<file path="config.mk">
export PLATFORM = asap7
export DESIGN_NAME = pq_stream_driver
export DESIGN_NICKNAME = d
export VERILOG_FILES = /design/src/rtl/pq_pkg.sv /design/src/rtl/pq_out_fifo.sv /design/src/rtl/pq_stream_driver.sv
export SDC_FILE = /design/constraint.sdc
export NUM_CORES = 1
export LEC_CHECK = 0
export BUFFER_PORTS_ARGS = -buffer_cell BUFx4_ASAP7_75t_R
export CORE_MARGIN = 2
export CORE_UTILIZATION = 45
export CORNER = TC
export CTS_CLUSTER_DIAMETER = 8
export DETAILED_ROUTE_END_ITERATION = 10
export PLACE_DENSITY = 0.75
export REMOVE_ABC_BUFFERS = 1
export SLEW_MARGIN = 20
export SYNTH_ARGS = -nofsm -noshare
export SYNTH_HDL_FRONTEND = slang
export SYNTH_HIERARCHICAL = 1
export SYNTH_MINIMUM_KEEP_SIZE = 0
export SYNTH_SLANG_ARGS = --single-unit
</file>
<file path="constraint.sdc">
# times in ps, capacitances in fF
create_clock -name CLK -period 370 [get_ports CLK]
set_input_delay 18.5 -clock CLK [delete_from_list [all_inputs] [get_ports CLK]]
set_output_delay 18.5 -clock CLK [all_outputs]
set_load 1 [all_outputs]
</file>
<file path="src/rtl/pq_pkg.sv">
// pq_pkg: shared FSM state and command encodings for the priority-queue stream driver.
package pq_pkg;
  typedef enum logic [1:0] {DRV_IDLE, DRV_ISSUE, DRV_GAP} drv_state_t;
  typedef enum logic [1:0] {OP_NONE, OP_PUSH, OP_POP, OP_REPL} pq_op_t;
endpackage

</file>
<file path="src/rtl/pq_out_fifo.sv">
// pq_out_fifo: power-of-two synchronous FIFO holding popped keys behind a valid/ready head.
module pq_out_fifo #(
  parameter int DEPTH = 4,
  parameter int WIDTH = 16
) (
  input  logic                         clk,
  input  logic                         rst_n,
  input  logic                         wr_en,
  input  logic [WIDTH-1:0]             wr_data,
  input  logic                         rd_en,
  output logic [WIDTH-1:0]             rd_data,
  output logic                         empty,
  output logic [$clog2(DEPTH+1)-1:0]   count
);
  localparam int AW = $clog2(DEPTH);
  localparam int CW = $clog2(DEPTH+1);
  logic [WIDTH-1:0] mem_q [DEPTH];
  logic [AW-1:0] wr_ptr_q, wr_ptr_d, rd_ptr_q, rd_ptr_d;
  logic [CW-1:0] count_q, count_d;
  always_comb begin
    wr_ptr_d = wr_ptr_q + AW'(wr_en);
    rd_ptr_d = rd_ptr_q + AW'(rd_en);
    count_d  = count_q + CW'(wr_en) - CW'(rd_en);
  end
  always_ff @(posedge clk or negedge rst_n)
    if (!rst_n) begin
      wr_ptr_q <= '0;
      rd_ptr_q <= '0;
      count_q  <= '0;
      for (int i = 0; i < DEPTH; i++) mem_q[i] <= '0;
    end else begin
      wr_ptr_q <= wr_ptr_d;
      rd_ptr_q <= rd_ptr_d;
      count_q  <= count_d;
      if (wr_en) mem_q[wr_ptr_q] <= wr_data;
    end
  assign rd_data = mem_q[rd_ptr_q];
  assign empty   = count_q == '0;
  assign count   = count_q;
  // Credit accounting upstream guarantees a free slot for every tagged read.
  a_no_overflow: assert property (@(posedge clk) disable iff (!rst_n)
    !(wr_en && !rd_en && count_q == CW'(DEPTH)));
endmodule

</file>
<file path="src/rtl/pq_stream_driver.sv">
// pq_stream_driver: turns a push stream and pop enable into spaced heap-queue commands.
// Define PQ_DRV_REPLACE_EN to merge a simultaneous push and pop into one replace command.
module pq_stream_driver
  import pq_pkg::*;
#(
  parameter int DATA_WIDTH = 16,
  parameter int QUEUE_SIZE = 7,
  parameter int OP_GAP     = 4,
  parameter int RD_LAT     = 2,
  parameter int OUT_DEPTH  = 4
) (
  input  logic                            CLK,
  input  logic                            RSTn,
  input  logic                            s_valid,
  output logic                            s_ready,
  input  logic [DATA_WIDTH-1:0]           s_data,
  input  logic                            pop_en,
  output logic                            m_valid,
  input  logic                            m_ready,
  output logic [DATA_WIDTH-1:0]           m_data,
  output logic                            pq_wrt,
  output logic                            pq_read,
  output logic [DATA_WIDTH-1:0]           pq_data,
  input  logic                            pq_full,
  input  logic                            pq_empty,
  input  logic [DATA_WIDTH-1:0]           pq_dout,
  output logic [$clog2(QUEUE_SIZE+1)-1:0] o_count,
  output logic                            o_err
);
  localparam int CW = $clog2(QUEUE_SIZE+1);
  localparam int GW = $clog2(OP_GAP+1);
  localparam int FW = $clog2(OUT_DEPTH+1);
  drv_state_t state_q, state_d;
  pq_op_t op_d;
  logic [CW-1:0] count_q, count_d;
  logic [GW-1:0] gap_q, gap_d;
  logic [FW-1:0] inflight_q, inflight_d, fifo_cnt;
  logic [RD_LAT-1:0] rd_sr_q, rd_sr_d;
  logic [DATA_WIDTH-1:0] key_q, key_d;
  logic wrt_q, wrt_d, read_q, read_d, last_push_q, last_push_d, err_q, err_d;
  logic push_ok, pop_ok, tag_exit, fifo_empty;
  assign push_ok  = state_q == DRV_IDLE && s_valid && count_q < CW'(QUEUE_SIZE);
  assign pop_ok   = state_q == DRV_IDLE && pop_en && count_q != '0 &&
                    int'(fifo_cnt) + int'(inflight_q) < OUT_DEPTH;
  assign tag_exit = rd_sr_q[RD_LAT-1];
  always_comb begin
`ifdef PQ_DRV_REPLACE_EN
    op_d = push_ok && pop_ok ? OP_REPL : push_ok ? OP_PUSH : pop_ok ? OP_POP : OP_NONE;
`else
    op_d = push_ok && pop_ok ? (last_push_q ? OP_POP : OP_PUSH) :
           push_ok ? OP_PUSH : pop_ok ? OP_POP : OP_NONE;
`endif
    s_ready     = op_d == OP_PUSH || op_d == OP_REPL;
    read_d      = op_d == OP_POP || op_d == OP_REPL;
    wrt_d       = s_ready;
    key_d       = s_ready ? s_data : key_q;
    count_d     = op_d == OP_PUSH ? count_q + CW'(1) : op_d == OP_POP ? count_q - CW'(1) : count_q;
    last_push_d = op_d == OP_PUSH ? 1'b1 : op_d == OP_POP ? 1'b0 : last_push_q;
    inflight_d  = inflight_q + FW'(read_d) - FW'(tag_exit);
    rd_sr_d     = (rd_sr_q << 1) | RD_LAT'(read_q);
    // A replace writes into a full queue legitimately, so only a plain push is flagged.
    err_d       = err_q | (wrt_q & ~read_q & pq_full) | (read_q & pq_empty);
    state_d     = state_q;
    gap_d       = gap_q;
    case (state_q)
      DRV_IDLE:  state_d = op_d != OP_NONE ? DRV_ISSUE : DRV_IDLE;
      DRV_ISSUE: begin
        state_d = OP_GAP > 1 ? DRV_GAP : DRV_IDLE;
        gap_d   = GW'(1);
      end
      DRV_GAP: begin
        state_d = gap_q >= GW'(OP_GAP - 1) ? DRV_IDLE : DRV_GAP;
        gap_d   = gap_q + GW'(1);
      end
      default: state_d = DRV_IDLE;
    endcase
  end
  always_ff @(posedge CLK or negedge RSTn)
    if (!RSTn) begin
      state_q     <= DRV_IDLE;
      count_q     <= '0;
      gap_q       <= '0;
      inflight_q  <= '0;
      rd_sr_q     <= '0;
      key_q       <= '0;
      wrt_q       <= 1'b0;
      read_q      <= 1'b0;
      last_push_q <= 1'b1;
      err_q       <= 1'b0;
    end else begin
      state_q     <= state_d;
      count_q     <= count_d;
      gap_q       <= gap_d;
      inflight_q  <= inflight_d;
      rd_sr_q     <= rd_sr_d;
      key_q       <= key_d;
      wrt_q       <= wrt_d;
      read_q      <= read_d;
      last_push_q <= last_push_d;
      err_q       <= err_d;
    end
  pq_out_fifo #(.DEPTH(OUT_DEPTH), .WIDTH(DATA_WIDTH)) u_out_fifo (
    .clk     (CLK),
    .rst_n   (RSTn),
    .wr_en   (tag_exit),
    .wr_data (pq_dout),
    .rd_en   (m_valid & m_ready),
    .rd_data (m_data),
    .empty   (fifo_empty),
    .count   (fifo_cnt)
  );
  assign m_valid = ~fifo_empty;
  assign pq_wrt  = wrt_q;
  assign pq_read = read_q;
  assign pq_data = key_q;
  assign o_count = count_q;
  assign o_err   = err_q;
endmodule
</file>
**Word level (Yosys, flattened, before mapping)**

Cells that the tools add are included.
W data, S select, Z words.

- Register bits: 104
- Output and inout port bits: 40
- Bits in writable memories: 0
- Memory bits (read-only): 0
- Logic and storage cells: 82
- Bits in latches: 0
- Memories: 0
- Bits of input ports: 39

- Eq/ne operators: 5
- Multiplexer cells: 18
- Divide/modulo/power cells: 0
- Reduce and logical (&&, ||, !) cells: 15
- Shift-type cells: 0
- Add/sub/neg operators: 10
- $lt $le $gt $ge: 6
- Multiply operators: 0
- Bitwise gates (word level): 11

Operator list:

| operator | number |
|---|---|
| $bwmux W64 | 1 |
| $mux W16 | 3 |
| $bmux W16 S2 | 1 |
| $demux W16 S2 | 1 |
| $mux W2 | 5 |
| $logic_and A1 B1 Y1 | 7 |
| $add A3 B1 Y3 | 2 |
| $add A3 B1 Y3 const B | 2 |
| $eq A2 B2 Y1 const B | 3 |
| $ge A3 B3 Y1 const B | 2 |
| $mux W3 | 2 |
| $not A2 Y3 | 2 |
| $pmux W2 S3 | 1 |
| $pmux W3 S2 | 1 |
| $reduce_bool A2 Y1 | 3 |
| $sub A3 B1 Y3 | 2 |
| $add A2 B1 Y2 | 2 |
| $add A3 B3 Y4 | 1 |
| $and A1 B1 Y1 | 4 |
| $eq A2 B1 Y1 const B | 2 |
| $lt A4 B3 Y1 const B | 1 |
| $ge A3 B2 Y1 const B | 1 |
| $logic_not A3 Y1 | 1 |
| $lt A3 B1 Y1 const B | 1 |
| 9 further kinds | 14 |

**Logic depth before layout (Yosys ltp)**

Gate-level depths: netlist of the first run.

- Depth after elaboration: 11
- Gate-level depth with buffers: 10

**Hierarchy**

Netlist of the first run, hierarchy kept.

By module, submodules not included:

| module | seq. area each (um^2) | times used | cells each | area each (um^2) |
|---|---|---|---|---|
| pq_out_fifo | 26.915 | 1 | 383 | 54.558 |
| pq_stream_driver | 12.510 | 1 | 179 | 25.938 |

**Least setup slack after synthesis of the first run**

No wires, ideal clock.

- Path type: reg2reg
- Start: reg u_out_fifo.count_q[1] (netlist: u_out_fifo/count[1])
- End: reg inflight_q[2]
- Stages on the path, launching flop included: 11
- Arrival: 322.9 ps
- Path buffers: 1
- Clock period less this slack: 341.8 ps
- Setup slack: 28.2 ps
- Cells stage by stage: DFFASRHQNx1 INVx1 INVx1 AO211x2 NAND3x2 BUFx4f OR4x1 AND2x2 FAx1 XNOR2x2 XNOR2x2

- Longest elaborated chain between the ends: 10

Ends and longest elaborated chain:

| element | line | text |
|---|---|---|
| from (decl) | pq_out_fifo.sv:19 | `logic [CW-1:0] count_q, count_d;` |
| from (signal assigned) | pq_out_fifo.sv:34 | `count_q <= count_d;` |
| $add A3 B3 Y4 * | pq_stream_driver.sv:44 | `int'(fifo_cnt) + int'(inflight_q) < OUT_DEPTH;` |
| $lt A4 B3 Y1 * | pq_stream_driver.sv:44 |  |
| $logic_and A1 B1 Y1 * | pq_stream_driver.sv:43 | `assign pop_ok = state_q == DRV_IDLE && pop_en && count_q != '0 &&` |
| $mux W2 (2 in a row) | pq_stream_driver.sv:51 | `push_ok ? OP_PUSH : pop_ok ? OP_POP : OP_NONE;` |
| $mux W2 * | pq_stream_driver.sv:50 | `op_d = push_ok && pop_ok ? (last_push_q ? OP_POP : OP_PUSH) :` |
| $eq A2 B2 Y1 | pq_stream_driver.sv:54 | `read_d = op_d == OP_POP \|\| op_d == OP_REPL;` |
| $logic_or A1 B1 Y1 * | pq_stream_driver.sv:54 |  |
| $add A3 B1 Y3 * | pq_stream_driver.sv:59 | `inflight_d = inflight_q + FW'(read_d) - FW'(tag_exit);` |
| $sub A3 B1 Y3 * | pq_stream_driver.sv:59 |  |
| net inflight_d[2] | pq_stream_driver.sv:37 | `logic [FW-1:0] inflight_q, inflight_d, fifo_cnt;` |
| to (signal assigned) | pq_stream_driver.sv:94 | `inflight_q <= inflight_d;` |
| to (decl) | pq_stream_driver.sv:37 |  |

The timed path passes the listed nets; every way through them passes the cells marked *.
A chain may end at the register's enable or synchronous reset.

**Worst setup path after layout of the first run**

- Start: reg count_q[0] (netlist: o_count[0])
- End: out s_ready

- Longest elaborated chain between the ends: 8

Ends and longest elaborated chain:

| element | line | text |
|---|---|---|
| from (decl) | pq_stream_driver.sv:35 | `logic [CW-1:0] count_q, count_d;` |
| from (signal assigned) | pq_stream_driver.sv:92 | `count_q <= count_d;` |
| branches (longest 5 deep; another with $lt A3 B3 Y1) | n/a |  |
| $mux W2 * | pq_stream_driver.sv:50 |  |
| $eq A2 B1 Y1 or $eq A2 B2 Y1 (tied branches) | pq_stream_driver.sv:53 | `s_ready = op_d == OP_PUSH \|\| op_d == OP_REPL;` |
| $logic_or A1 B1 Y1 * | pq_stream_driver.sv:53 |  |
| to (decl) | pq_stream_driver.sv:15 | `output logic s_ready,` |

Every way passes the cells marked *.

==> flow_summary_export.csv, run 1 <==
group,metric,value,unit
setup_path,cp-start-kind,"flop",
pwr,power_frac_seq,0.291,
sta,fin_crit_sh,0.948,
sta,worst_slew_pin_slew,227,ps
clocking,cts_sinks,104,
floorplanning,rows,48,
floorplanning,pin_count,79,
detailed_routing,initialDrtViolationCount,114,
sta,finalClockSkew,5.16,ps
synth,synthCells,562,
setup_path,critPathMaxStageDelay,82,ps
synth,yosysWarningCount,33,
pwr,combinationalPowerShare,0.467,
setup_path,ff2ff_path_depth,8,
sta,setup_violations,0,
layout,insertedDiodeCount,0,
setup_path,crit_fanout,20,
sta,fin_crit,351,ps
sta,clock.fmax,2850,MHz
grt,grt_usage,0.0709,
detailed_routing,avgViaCountPerCell,6.79,
sta,hold_viol_final,0,
status,status,"finished, final reports clean",
job,drv_cap,0,
clocking,cts_tree,"done",
pwr,powerDensity,7470,nW/um^2
layout,layout-area-overhead-vs-synth,22.4,%
floorplanning,start_util,0.468,
setup_path,critPathSlowestCell,"DFFASRHQNx1",
synth,syn_area,80.5,sq um
pwr,p_leak,81.2,nW
placement,port_buffers,78,
sta,grt_setup_unrepaired,"false",
pwr,sw_frac_of_total,0.378,
layout,drive_gt1_frac,0.374,
detailed_routing,vias,5970,
setup_path,end_kind,"output pin",
setup_path,rr_endpoint,"inflight_q[2]",
clocking,root_buffer,"BUFx4",
detailed_routing,wl_per_cell,2.02,um
floorplanning,die_x,17.4,um
setup_path,cp-startpoint,"o_count[0]",
pwr,pwr-share-clk,0.242,
placement,place_area,93.6,sq um
grt,grt_pass1_wl,2.82,mm
grt,overflow,0,
layout,utilization,0.572,
floorplanning,coreArea,172,sq um
layout,layout_common_cells,"DFFASRHQNx1, TIEHIx1, INVx1",
detailed_routing,wirelength,1.78,mm
synth,ys_seq_elements,104,
sta,drv_slew,0,
pwr,p_switching,0.278,mW
sta,setup_tns,0,ps
layout,nNetsFinal,819,
setup_path,path_cells,"NAND2x2, OA211x2, NAND3x2, BUFx3, OAI21x1, INVx1, BUFx4",
setup_path,reg2reg_from,"o_count[1]",
clocking,cts_max_level,3,
clocking,clk_path_buf_depth,2,
clocking,cts_made_buffers,9,
setup_path,cp_data_arrival_time,332,ps
layout,final_cell_area,98.5,sq um
grt,grt_pass1_vias,5657,
floorplanning,die_height,17.4,um
setup_path,r2r_setup_slack,24,ps
grt,grt_max_degree,66,
placement,place.gp.congestion,0.549,
setup_path,crit_type,"reg2out",
synth,synth-seq-area-share,0.490,
setup_path,cp-endpoint,"s_ready",
detailed_routing,drc,0,
pwr,vdd_drop_max,2.42,mV
pwr,p_int,0.458,mW
synth,synth.avg_cell_area,0.143,sq um
sta,slew_headroom,0.291,
detailed_routing,drtAntennaViolNets,0,
sta,holdWs,6.13,ps
placement,dp_hpwl,1.20,mm
setup_path,cp.required,352,ps
synth,ys_types,36,
clocking,insertion_delay,67,ps
min_path,hp-class,"in2reg",
detailed_routing,first_pass_iters,4,
floorplanning,die-area,302,sq um
clocking,clk_pin_slew_worst_paths,31,ps
## flip-flops by register name (all words and copies together) (netlist names)
register,count
rd_sr_q,2
o_err,1
pq_data,16
last_push_q,1
gap_q,3
u_out_fifo/count,3
u_out_fifo/rd_ptr_q,2
pq_wrt,1
o_count,3
pq_read,1
inflight_q,3
u_out_fifo/wr_ptr_q,2
u_out_fifo/mem_q,64
state_q,2
## stage by stage
| step | cells | setup slack, ps | total power, mW |
|---|---|---|---|
| 6_report | 879 | 19.3 | 0.737 |
| 5_1_grt | 879 | 7.74 | 0.765 |
| 4_1_cts | 877 | 2.36 | 0.738 |
| 3_5_place_dp | 818 | 24.3 | 0.557 |
| 3_3_place_gp | 818 | 33.6 | 0.555 |
| 2_1_floorplan | 624 | -14.7 | 0.458 |
## metal layers
metal  part of all wire  wire (um)  GRT usage
M4                 0.12        212     0.0316
M3                 0.49        878      0.144
M6                    0          0          0
M2                 0.36        646      0.153
M7                    0          0          0
M5                0.024         42     0.0168
## worst min-delay path by stage
stage	slack, ps	end	cells after the start	start
6_report	6	pq_data[5]	3	s_data[5]
5_1_grt	0.9	pq_data[6]	3	s_data[6]
4_1_cts	5	u_out_fifo/rd_ptr_q[0]	3	m_ready
3_5_place_dp	44	u_out_fifo/mem_q[48]	1	RSTn
3_3_place_gp	44	u_out_fifo/mem_q[48]	1	RSTn
2_1_floorplan	-8	last_push_q	0	RSTn
## final cells by class
class / count / area [sq um]
Fill cell: 867 / 73.6
Sequential cell: 104 / 39.4
Multi-Input combinational cell: 320 / 32.8
Timing Repair Buffer: 143 / 13.1
Tie cell: 104 / 4.55
Inverter: 96 / 4.24
Tap cell: 96 / 2.80
Clock buffer: 10 / 1.09
Clock inverter: 6 / 0.525
## logic make-up (layout without fill, tap and decap cells)
| group | Yosys count | after routing | synth area share |
|---|---|---|---|
| AO/OA/AOI/OAI | 166 | 166 | 0.212 |
| AND/OR/NAND/NOR | 141 | 141 | 0.169 |
| buffers and inverters | 136 | 255 | 0.101 |
| flip-flops | 104 | 104 | 0.490 |
| XOR/XNOR | 11 | 11 | 0.0221 |
| adder cells (fa/ha/maj) | 2 | 2 | 0.00507 |
| other | 2 | 104 | 0.00109 |
## cell usage after synthesis (all sizes together)
master     instances  area, sq um
BUF               40         3.92
AND4              23         2.36
OR2                4        0.350
OR4               18         1.84
FA                 2        0.408
NAND3              1        0.292
NAND2             36         3.32
AO211              1        0.233
INV               96         4.23
AOI21              4        0.467
AND3              10         1.12
DFFASRHQN        104         39.4
NOR2              19         1.66
OAI21              5        0.583
TIEHI              2       0.0875
AOI211             1        0.175
AO21              68         6.17
AND2               7        0.612
OA211             34         3.97
OR3               23         2.03
AO32               1        0.117
XOR2               1        0.160
XNOR2             10         1.62
OA21              51         5.21
AO221              1        0.146
## power groups by stage
stage | sequential (mW) | combinational, mW | clock, mW
after floorplan | 0.260 | 0.198 | 0
after global placement | 0.221 | 0.333 | 0
after detailed placement | 0.222 | 0.336 | 0
after CTS | 0.215 | 0.344 | 0.179
after global routing | 0.215 | 0.360 | 0.190
final | 0.214 | 0.344 | 0.178
## critical path, delay by kind of cell (launching register included)
family / cells / cell delay (ps)
AO/OA/AOI/OAI: 2 / 65
AND/OR/NAND/NOR: 2 / 37
flip-flops: 1 / 82
buffers and inverters: 3 / 77
## timing repair
| action | CTS | global route |
|---|---|---|
| hold endpoints to repair | 96 | 0 |
| setup buffers | 0 | 2 |
| hold buffers | 43 | 0 |
| endpoints found under the setup margin | 0 | 2 |
| gates resized for setup | 0 | 1 |
(Power assumes the default switching activity.)
==> run 2: changes to the inputs <==
--- a/config.mk
+++ b/config.mk
@@ -6,9 +6,11 @@
 export NUM_CORES = 1
 export LEC_CHECK = 0
 export BUFFER_PORTS_ARGS = -buffer_cell BUFx4_ASAP7_75t_R
+export CAP_MARGIN = 20
 export CORE_MARGIN = 2
 export CORE_UTILIZATION = 45
 export CORNER = TC
+export CTS_BUF_LIST = BUFx16f_ASAP7_75t_R
 export CTS_CLUSTER_DIAMETER = 8
 export DETAILED_ROUTE_END_ITERATION = 10
 export PLACE_DENSITY = 0.75
==> constraint.sdc (replaced) <==
# times in ps, capacitances in fF
create_clock -name CLK -period 370 [get_ports CLK]
set_input_delay 37 -clock CLK [delete_from_list [all_inputs] [get_ports CLK]]
set_output_delay 37 -clock CLK [all_outputs]
set_load 1 [all_outputs]
==> flow_summary_export.csv, run 2 (synthesis results as in run 1) <==
group,metric,value,unit
pwr,p_total,0.847,mW
floorplanning,start_util,0.468,
placement,dp_slack,28.7,ps
sta,slew_headroom,0.292,
setup_path,cp.required,400,ps
grt,grt_usage,0.0696,
layout,largest_register_ffs,64,
detailed_routing,wirelength,1.72,mm
clocking,insertion_delay,50,ps
layout,layout_common_cells,"DFFASRHQNx1, TIEHIx1, INVx1",
sta,drv_slew,0,
clocking,postCtsResizedCells,0,
layout,nFillCells,875,
sta,grt_setup_unrepaired,"false",
clocking,cts_tree,"done",
sta,clock.fmax,2880,MHz
floorplanning,pin_count,79,
clocking,holdBufCountCts,0,
floorplanning,die-area,302,sq um
pwr,p_leak,80.7,nW
setup_path,end_kind,"flop",
detailed_routing,vias,5672,
layout,regMostFlops,"u_out_fifo/mem_q",
pwr,powerDensity,8750,nW/um^2
detailed_routing,first_pass_iters,4,
clocking,clk_path_buf_depth,2,
layout,layout-area-overhead-vs-synth,20.2,%
sta,finalClockSkew,4.40,ps
detailed_routing,wl_per_cell,2.07,um
min_path,hp-class,"in2async",
clocking,postCtsSetupBuffers,0,
pwr,vdd_drop_max,3.53,mV
grt,grt_pass1_vias,5416,
sta,worst_slew_pin_slew,227,ps
layout,final_cells,830,
detailed_routing,drc,0,
grt,grt.busiest_layer,"M3",
status,status,"finished, final reports clean",
grt,grtUsagem3,0.142,
pwr,p_switching,0.284,mW
setup_path,crit_type,"reg2reg",
sta,fin_crit,347,ps
detailed_routing,route.m3.wl,856,um
pwr,p_int,0.562,mW
floorplanning,coreArea,172,sq um
floorplanning,rows,48,
clocking,root_buffer,"BUFx16f",
setup_path,crit_fanout,6,
grt,overflow,0,
layout,insertedDiodeCount,0,
sta,hold_viol_final,0,
sta,holdWs,9.84,ps
sta,setup_violations,0,
placement,place.gp.congestion,0.539,
detailed_routing,wirelength_m2,597,um
clocking,clk_pin_slew_worst_paths,13,ps
pwr,sw_frac_of_total,0.336,
detailed_routing,dr_wl_m4,226,um
setup_path,cp_data_arrival_time,377,ps
sta,fin_crit_sh,0.938,
placement,dp_hpwl,1.18,mm
clocking,cts_sinks,104,
layout,nNetsFinal,772,
grt,grt_pass1_wl,2.76,mm
sta,fin_ws,23.0,ps
detailed_routing,avgViaCountPerCell,6.83,
job,drv_cap,0,
floorplanning,die_height,17.4,um
grt,grt_max_degree,79,
pwr,pwr-share-clk,0.353,
grt,grt.m2_usage,0.140,
floorplanning,die_x,17.4,um
grt,grtUsagem4,0.0424,
pwr,combinationalPowerShare,0.387,
placement,dp.cells,816,
clocking,cts_made_buffers,9,
detailed_routing,initialDrtViolationCount,143,
placement,port_buffers,78,
detailed_routing,drtAntennaViolNets,0,
layout,utilization,0.562,
clocking,cts_max_level,3,
layout,drive_gt1_frac,0.331,
setup_path,cp-start-kind,"flop",
pwr,power_frac_seq,0.259,
[run 2: power by group through the flow]
stage                     Sequential, mW  Combinational (mW)  Clock (mW)
after CTS                          0.220               0.331       0.302
after global routing               0.220               0.345       0.311
after floorplan                    0.260               0.198           0
after detailed placement           0.224               0.330           0
final                              0.220               0.328       0.299
after global placement             0.223               0.328           0
[run 2: path summary, 6_finish.rpt]
check,end,slack [ps],startpoint,depth (start not counted)
max,inflight_q[2],23,o_count[0],8
min,u_out_fifo/mem_q[55],10,RSTn,1
max reg2reg,inflight_q[2],23,o_count[0],8
min reg2reg,rd_sr_q[1],44,rd_sr_q[0],1
max in group asynchronous,u_out_fifo/mem_q[41],221,RSTn,2
min in group CLK,u_out_fifo/mem_q[52],19,pq_dout[4],2
[run 2: metal layers]
layer	part of all wire	vias to the layer above
M2	0.35	3160
M5	0.023	0
M6	0	0
M4	0.13	50
M7	0	-
M1	-	2098
M3	0.50	364
[run 2: worst max-delay path, cell delays in order, from the launching register on]
cell         delay, ps
DFFASRHQNx1         81
OR3x1               38
AND4x2              25
AND2x2              23
OR4x1               41
AND2x2              24
FAx1                24
XNOR2x2             42
XNOR2x2             28
[run 2: final cells by class]
class	count	area [sq um]	area share
flip-flops and latches	104	39.4	0.408
multi-input cells	320	32.8	0.339
repair buffers	96	9.65	0.0998
tie cells	104	4.55	0.0470
inverters	96	4.23	0.0437
clock buffers	9	2.89	0.0298
well taps	96	2.80	0.0289
clock inverters	5	0.350	0.00362
[run 2: through the flow]
stage                     TNS, ps  cell area, sq um
final                           0              96.7
after floorplan              -246              81.0
after global routing            0              96.7
after CTS                       0              96.7
after detailed placement        0              93.5
after global placement          0              93.5
